### config.mk
export PLATFORM = ihp-sg13g2
export DESIGN_NAME = pipe_skid_register
export DESIGN_NICKNAME = d
export VERILOG_FILES = /design/src/rtl/pipe_skid_register.sv
export SDC_FILE = /design/constraint.sdc
export NUM_CORES = 1
export LEC_CHECK = 0
export BUFFER_PORTS_ARGS = -buffer_cell sg13g2_buf_4
export CAP_MARGIN = 30
export CORE_UTILIZATION = 54
export CTS_CLUSTER_DIAMETER = 200
export DETAILED_ROUTE_END_ITERATION = 10
export PLACE_DENSITY = 0.78
export SLEW_MARGIN = 20
export SYNTH_ARGS = -nofsm -noshare
export SYNTH_HDL_FRONTEND = slang
export SYNTH_SLANG_ARGS = --single-unit
### constraint.sdc
create_clock -name clk -period 1.7 [get_ports clk]
set_input_delay 0.17 -clock clk [delete_from_list [all_inputs] [get_ports clk]]
set_output_delay 0.17 -clock clk [all_outputs]
set_load 0.02 [all_outputs]
### src/rtl/pipe_skid_register.sv
// Handshake pipeline stage register with a two-entry skid buffer and synchronous flush.
// Optional stall statistics counter is enabled with `define PIPE_STATS_EN.
module pipe_skid_register #(
    parameter int WIDTH = 32
`ifdef PIPE_STATS_EN
    ,
    parameter int CNT_W = 16
`endif
) (
    input  logic             clk,
    input  logic             reset,
    input  logic             flush,
    input  logic             s_valid,
    output logic             s_ready,
    input  logic [WIDTH-1:0] s_data,
    output logic             m_valid,
    input  logic             m_ready,
    output logic [WIDTH-1:0] m_data,
`ifdef PIPE_STATS_EN
    input  logic             stat_clr,
    output logic [CNT_W-1:0] stall_count,
`endif
    output logic [1:0]       dbg_state_o
);

    // Handshake: a beat moves on a rising edge where valid and ready are both high;
    // valid, once raised, holds with stable data until the matching ready is seen.
    typedef enum logic [1:0] {
        EMPTY = 2'b00,
        BUSY  = 2'b01,
        FULL  = 2'b10
    } state_e;

    state_e             state_q, state_d;
    logic [WIDTH-1:0]   main_q, main_d;
    logic [WIDTH-1:0]   skid_q, skid_d;
    logic               s_ready_q;
    logic               s_xfer;

    assign s_xfer      = s_valid & s_ready_q;
    assign s_ready     = s_ready_q;
    assign m_valid     = (state_q != EMPTY);
    assign m_data      = main_q;
    assign dbg_state_o = state_q;

    always_comb begin
        state_d = state_q;
        main_d  = main_q;
        skid_d  = skid_q;
        unique case (state_q)
            EMPTY: begin
                if (s_xfer) begin
                    state_d = BUSY;
                    main_d  = s_data;
                end
            end
            BUSY: begin
                if (m_ready) begin
                    if (s_xfer) begin
                        main_d = s_data;
                    end else begin
                        state_d = EMPTY;
                    end
                end else if (s_xfer) begin
                    state_d = FULL;
                    skid_d  = s_data;
                end
            end
            FULL: begin
                if (m_ready) begin
                    state_d = BUSY;
                    main_d  = skid_q;
                end
            end
            default: state_d = EMPTY;
        endcase
        // Flush drops every held beat, including one accepted this cycle.
        if (flush) begin
            state_d = EMPTY;
            main_d  = main_q;
            skid_d  = skid_q;
        end
    end

    always_ff @(posedge clk or posedge reset) begin
        if (reset) begin
            state_q   <= EMPTY;
            main_q    <= '0;
            skid_q    <= '0;
            s_ready_q <= 1'b0;
        end else begin
            state_q   <= state_d;
            main_q    <= main_d;
            skid_q    <= skid_d;
            s_ready_q <= (state_d != FULL);
        end
    end

`ifdef PIPE_STATS_EN
    logic [CNT_W-1:0] stall_q, stall_d;

    always_comb begin
        stall_d = stall_q;
        if (stat_clr) begin
            stall_d = '0;
        end else if (m_valid && !m_ready && (stall_q != {CNT_W{1'b1}})) begin
            stall_d = stall_q + 1'b1;
        end
    end

    always_ff @(posedge clk or posedge reset) begin
        if (reset) begin
            stall_q <= '0;
        end else begin
            stall_q <= stall_d;
        end
    end

    assign stall_count = stall_q;
`endif

endmodule

==> results of run 1 <==
[worst max-delay path, delay by kind of cell (launching register included)]
kind                   cells  cell delay (ns)
AOI/OAI and AO/OA          1             0.17
buffers and inverters      2             0.33
DFF                        1             0.26
muxes                      1             0.18
and+or+nand+nor            2             0.18
[cells by family after synthesis]
logic type,after synthesis
XOR/XNOR,1
AO/OA/AOI/OAI,2
flip-flops,67
multiplexers,96
AND/OR/NAND/NOR,15
buffers and inverters,12
[registers in the layout, summed over array words and instances (netlist names)]
signal and flops:
m_data 32, skid_q 32, dbg_state_o 2, s_ready 1
[layout make-up]
type	instances	area (sq um)
clock buffers	17	391.9
repair buffers	102	1301
multi-input cells	114	1931
inverters	1	5.443
clock inverters	13	70.76
flip-flops and latches	67	3282
fillers	415	2830
[worst paths after layout]
kind,cells after the start,end
max in group asynchronous,4,skid_q[20]
hold reg to reg,1,skid_q[7]
min in group asynchronous,3,skid_q[13]
setup reg to reg,6,m_data[25]
setup / recovery,6,m_data[25]
hold / removal,2,skid_q[21]
[Yosys cell counts]
library cell  count  area share, %
buf_4             4            1.1
nand2_2           1           0.20
nand2b_1          1           0.17
a21oi_2           1           0.27
inv_1             1           0.10
mux2_2            2           0.73
or2_1             2           0.33
nand3b_1          1           0.23
nand2b_2          1           0.27
nor2b_1           2           0.33
and3_1            1           0.23
nor2b_2           1           0.23
nor2_1            4           0.53
dfrbpq_1         67             60
xnor2_1           1           0.27
buf_8             7            3.0
mux2_1           94             31
o21ai_1           1           0.17
and2_1            1           0.17
[routing by layer]
metal	GRT usage [%]	vias to the layer above	share of wire, %	wire [um]
Metal3	11.17	12	44	3956
Metal1	-	977	-	-
Metal5	0	-	0	0
Metal4	0.1034	0	0.83	75
Metal2	18.62	797	55	4957
[power by group through the flow]
stage                     clock, W  combinational [W]  sequential (W)
final                      0.00117           0.000696         0.00278
after global routing       0.00127           0.000749         0.00282
after floorplan                  0           0.000311         0.00285
after CTS                  0.00119           0.000707         0.00278
after detailed placement         0           0.000704         0.00280
after global placement           0           0.000689         0.00280
[repair_timing]
action / 4_1_cts / 5_1_grt
hold buffers: 1 / 1
endpoints found under the setup margin: 0 / 0
hold endpoints to repair: 1 / 1
gates resized for setup: 0 / 0
[through the flow]
step                      setup WS, ns  utilization [%]
after floorplan                 0.1512                -
after global placement          0.4928            66.11
after detailed placement        0.4288            66.11
after CTS                       0.4336            70.99
after global routing            0.3357            71.15
final                           0.4547            71.15
==> reports/metrics.csv, run 1 <==
metric,value,unit
RePlAce Congestion,0.5536,
Worst Setup Start Kind,flop,
largest family of logic cells by synthesized area,multiplexers,
Worst Tran Pin Value,0.3709,ns
Mapped Area,5441,sq um
Sequential Power Share,59.8,%
post-synthesis xor/xnor area fraction,0.2668,%
Sum Neg Setup Slack,0,ns
initial antenna violation count,0,
Die Area,18330,sq um
Simple-Gate Fraction of Synth Area,2.701,%
r2r setup slk,0.45,ns
pin count of the biggest net entering global routing,17,
"Period Utilization, post-route",73.25,%
Max-Slew Margin vs Limit,85.21,%
Setup crit start,dbg_state_o[0],
Required @ worst endpoint,1.91,ns
vias,1786,
core area,9812,sq um
Post-Syn Nets,230,
"commonest non-fill, non-tap cell in the layout",mux2_1,
n_taps,0,
clock-pin slew on the worst setup and hold paths,0.03,ns
area grow syn2layout,28.31,%
vias per std cell,5.688,
internal power,0.003809,W
Initial Utilization,55.45,%
dpl cells,282,
fin cells,314,
reg2reg start,dbg_state_o[0],
CTS H-Tree Depth,4,
final WL,8989,um
Pwr per Cell Area,665.0,nW/um^2
drt first-iter violations,84,
Syn Inst Count,193,
MaxCap Viol Count,0,
violated checks,max-fanout violations,
post-route cell area,6982,sq um
clk buf depth,2,
compound-cell area share of the yosys netlist,0.4335,%
Max Freq,0.8030,GHz
GRT Total Usage,7.253,%
Final Hold Vio Count,0,
number of global-route vias before repair,2023,
cts bufs inserted,17,
CP Class,reg -> reg,
RSZ-0062 raised after global routing,false,
CTS sink cnt,67,
CTS tree,done,
Switch Pwr,0.0008333,W
Std-Cell Rows,26,
total grt overflow,0,
sequential share of the synthesized area,60.32,%
dpl hpwl,7149,um
clock share of power,25.2,%
Pleak,239.6,nW
fin crit period,1.245,ns
share of layout cells above drive strength 1,31.21,%
Slew Limit Fails,0,
skew final,0.003246,ns
DR DRC count,0,
drt pass-1 iters,4,
number of top-level pins,73,
die span in x,135.4,um
Placed Area,6486,sq um
run status,"complete, but fails checks",
"commonest non-fill, non-tap cells in the layout","mux2_1 (94), buf_4 (73), dfrbpq_1 (67)",
wire per inst,28.63,um
"Max FO, Critical Path",8,
# Post-CTS Setup Buffers,0,
final net count,340,
CP Capture Type,flop,
worst hold-check slack,0.03308,ns
YS warnings,1,
Root Buffer,buf_4,
max-fanout violation count,1,
Yosys cell types,19,
# diodes,0,
Routed Antenna Nets,0,
HP Class,in -> reg,
mux share of post-synthesis cell area,32.08,%
"FF+latch count, synth",67,
Worst IR Drop VDD,5377,uV
# setup viols final,0,
overall power,0.004643,W
combinational share of power,15.0,%
crit-path cells,"nand2b_2, nor2b_2, a21oi_2, buf_2, buf_1, mux2_1",
hold wc startpoint,s_data[21],
Die Ht,135.4,um
critical path arrival,1.46,ns
synthesized area per cell,28.19,sq um
Crit path largest cell delay,0.26,ns
later-pin clock latency in the skew report,0.33,ns
CP max stage cell,dfrbpq_1,
first-pass GRT wire length,13940,um
PortBufs,72,
Switching Share,17.95,%
(Power assumes the default switching activity.)
==> inputs of run 2 (changes only) <==
- ABC_AREA: not set -> 1
- CORE_UTILIZATION: 54 -> 50
- PLACE_DENSITY: 0.78 -> 0.74
- clock period: 1.7 -> 1.1 ns (I/O delays scaled with it)
==> run 2 against run 1 <==
The flow still finishes with violations (max-fanout violations); via count rose by 74%; utilization rose by 1.0 points; setup slack got worse by 0.38 ns; critical endpoint is now dbg_state_o[1]; largest power group unchanged.
==> reports/metrics.csv, run 2 <==
metric,value,unit
Post-Syn Nets,441,
post-synthesis xor/xnor area fraction,0,%
max-fanout violation count,1,
synthesized area per cell,15.20,sq um
vias,3114,
CTS tree,done,
fin cells,571,
RSZ-0062 raised after global routing,false,
dpl hpwl,9515,um
CTS sink cnt,67,
Simple-Gate Fraction of Synth Area,33.41,%
overall power,0.007141,W
critical path arrival,0.92,ns
drt pass-1 iters,4,
FF/Latch Area,3284,sq um
Max Freq,0.9729,GHz
top cell types by occurrence after synthesis,"nand2_1 (114), dfrbpq_1 (67), nand3_1 (64)",
drt first-iter violations,197,
Die Ht,145.8,um
core area,11680,sq um
n_taps,0,
share of layout cells above drive strength 1,29.95,%
Crit path largest cell delay,0.24,ns
final WL,12520,um
clk buf depth,2,
CP bufs+invs,3,
"commonest non-fill, non-tap cell in the layout",nand2_1,
MaxCap Viol Count,0,
# diodes,0,
Final Hold Vio Count,0,
Routed Antenna Nets,0,
Initial Utilization,52.56,%
Mapped Area,6142,sq um
# Post-CTS Setup Buffers,0,
area occupied by multi-input gates,2379,sq um
post-route cell area,8433,sq um
CTS H-Tree Depth,4,
"FF+latch count, synth",67,
Sum Neg Setup Slack,0,ns
"Period Utilization, post-route",93.44,%
final net count,597,
RePlAce Congestion,0.4827,
Required @ worst endpoint,0.99,ns
CP max stage cell,dfrbpq_2,
leading area contributor after synthesis,dfrbpq_1,
post-synth top area share,53.44,%
skew final,0.004433,ns
GRT Total Usage,8.334,%
violated checks,max-fanout violations,
Std-Cell Rows,28,
# setup viols final,0,
ranking of synthesized cells by area,"dfrbpq_1 (53%), nand2_1 (13%), nand2_2 (9.7%), nand3_1 (9.5%), o21ai_1 (4.9%)",
filler cell count,528,
CP Capture Type,primary output,
Worst Setup Start Kind,flop,
largest family of logic cells by synthesized area,simple AND/OR/NAND/NOR gates,
"Max FO, Critical Path",8,
top_reg_cell synth,dfrbpq_1,
wire length on Metal3,5159,um
Worst IR Drop VDD,21670,uV
initial antenna violation count,0,
Yosys cell types,16,
area grow syn2layout,37.31,%
Slew Limit Fails,0,
run status,"complete, but fails checks",
wire per inst,21.93,um
"commonest non-fill, non-tap cells in the layout","nand2_1 (113), buf_4 (75), dfrbpq_1 (66)",
sequential share of the synthesized area,53.44,%
DR DRC count,0,
YS warnings,1,
first-pass GRT wire length,20220,um
CP Class,reg -> out,
fin crit period,1.028,ns
crit-path cells,"buf_2, buf_1, buf_4",
Worst Tran Pin Value,0.2000,ns
number of global-route vias before repair,3184,
Syn Inst Count,404,
number of top-level pins,73,
compound-cell area share of the yosys netlist,5.258,%
Root Buffer,buf_4,
Top Family by Delay on Critical Path,buffers and inverters,
clock-pin slew on the worst setup and hold paths,0.03,ns
die span in x,145.8,um
Pwr per Cell Area,846.8,nW/um^2
Max-Slew Margin vs Limit,92.02,%
HP Class,in -> async,
total grt overflow,0,
WL Metal4,341,um
PortBufs,72,
mux share of post-synthesis cell area,0,%
Metal2 WL,6993,um
pin count of the biggest net entering global routing,17,
Placed Area,7417,sq um
dpl cells,508,
later-pin clock latency in the skew report,0.33,ns
Pleak,277.1,nW
vias per std cell,5.454,
Die Area,21270,sq um
most common cell in the synthesized netlist,nand2_1,
cts bufs inserted,17,
[run 2: cell count changes after synthesis, sizes merged, moves of 2 or more]
| cell | change |
|---|---|
| nand2 | +168 |
| mux2 | -96 |
| nand3 | +64 |
| inv | +36 |
| o21ai | +32 |
| buf | +15 |
| nor2b | -3 |
| or2 | -2 |
[run 2: cells by family after synthesis]
family          Yosys count
simple gates            239
buf+inv                  63
flops                    67
compound gates           35
[run 2: worst register-to-register path, stage by stage (launching register included)]
cell and delay, ns:
dfrbpq_1 0.20, inv_2 0.08, nand2_2 0.07, nand2_2 0.05, buf_2 0.11, buf_1 0.19, nand3_1 0.15, nand2_2 0.04
[run 2: path summary, 6_finish.rpt]
path	startpoint	to	slack [ns]	cells past startpoint
worst min-delay path	reset	m_data[4]	0.03	2
worst max-delay path	dbg_state_o[1]	dbg_state_o[1]	0.07	3
worst max register to register	dbg_state_o[0]	m_data[15]	0.10	7
worst min register to register	skid_q[15]	skid_q[15]	0.29	2
max in group asynchronous	reset	m_data[27]	0.67	4
min in group clk	m_ready	dbg_state_o[1]	0.04	4
[run 2: layout make-up]
cell class,count,share of cell area (%)
Sequential cell,67,38.94
Multi-Input combinational cell,274,28.21
Timing Repair Buffer,163,24.87
Clock buffer,17,4.647
Inverter,37,2.496
Clock inverter,13,0.8391
[run 2: timing repair]
action	4_1_cts	5_1_grt
gates resized for setup	1	6
hold buffers	33	0
endpoints found under the setup margin	1	18
hold endpoints to repair	33	0
[run 2: where the power goes]
part	total [W]	internal, W	switching [W]
combinational	0.00114	0.000585	0.000557
sequential	0.00418	0.00397	0.000209
clock	0.00182	0.00113	0.000694
total	0.00714	0.00568	0.00146
[run 2: metrics by stage]
stage / hold slack [ns] / util [%] / worst slack, ns
after detailed placement: 0.2820 / 63.48 / 0.05622
after global routing: 0.01923 / 72.17 / 0.004960
after floorplan: 0.2202 / - / 0.1268
after CTS: 0.03057 / 72.07 / 0.05796
final: 0.03476 / 72.17 / 0.07219
after global placement: 0.2770 / 63.48 / 0.09464
[run 2: per-layer routing]
layer / global-route usage (%) / up-vias / part of all wire, %
Metal5: 0 / - / 0.22
Metal1: - / 1653 / -
Metal2: 22.51 / 1399 / 56
Metal3: 12.11 / 60 / 41
Metal4: 0 / 2 / 2.7
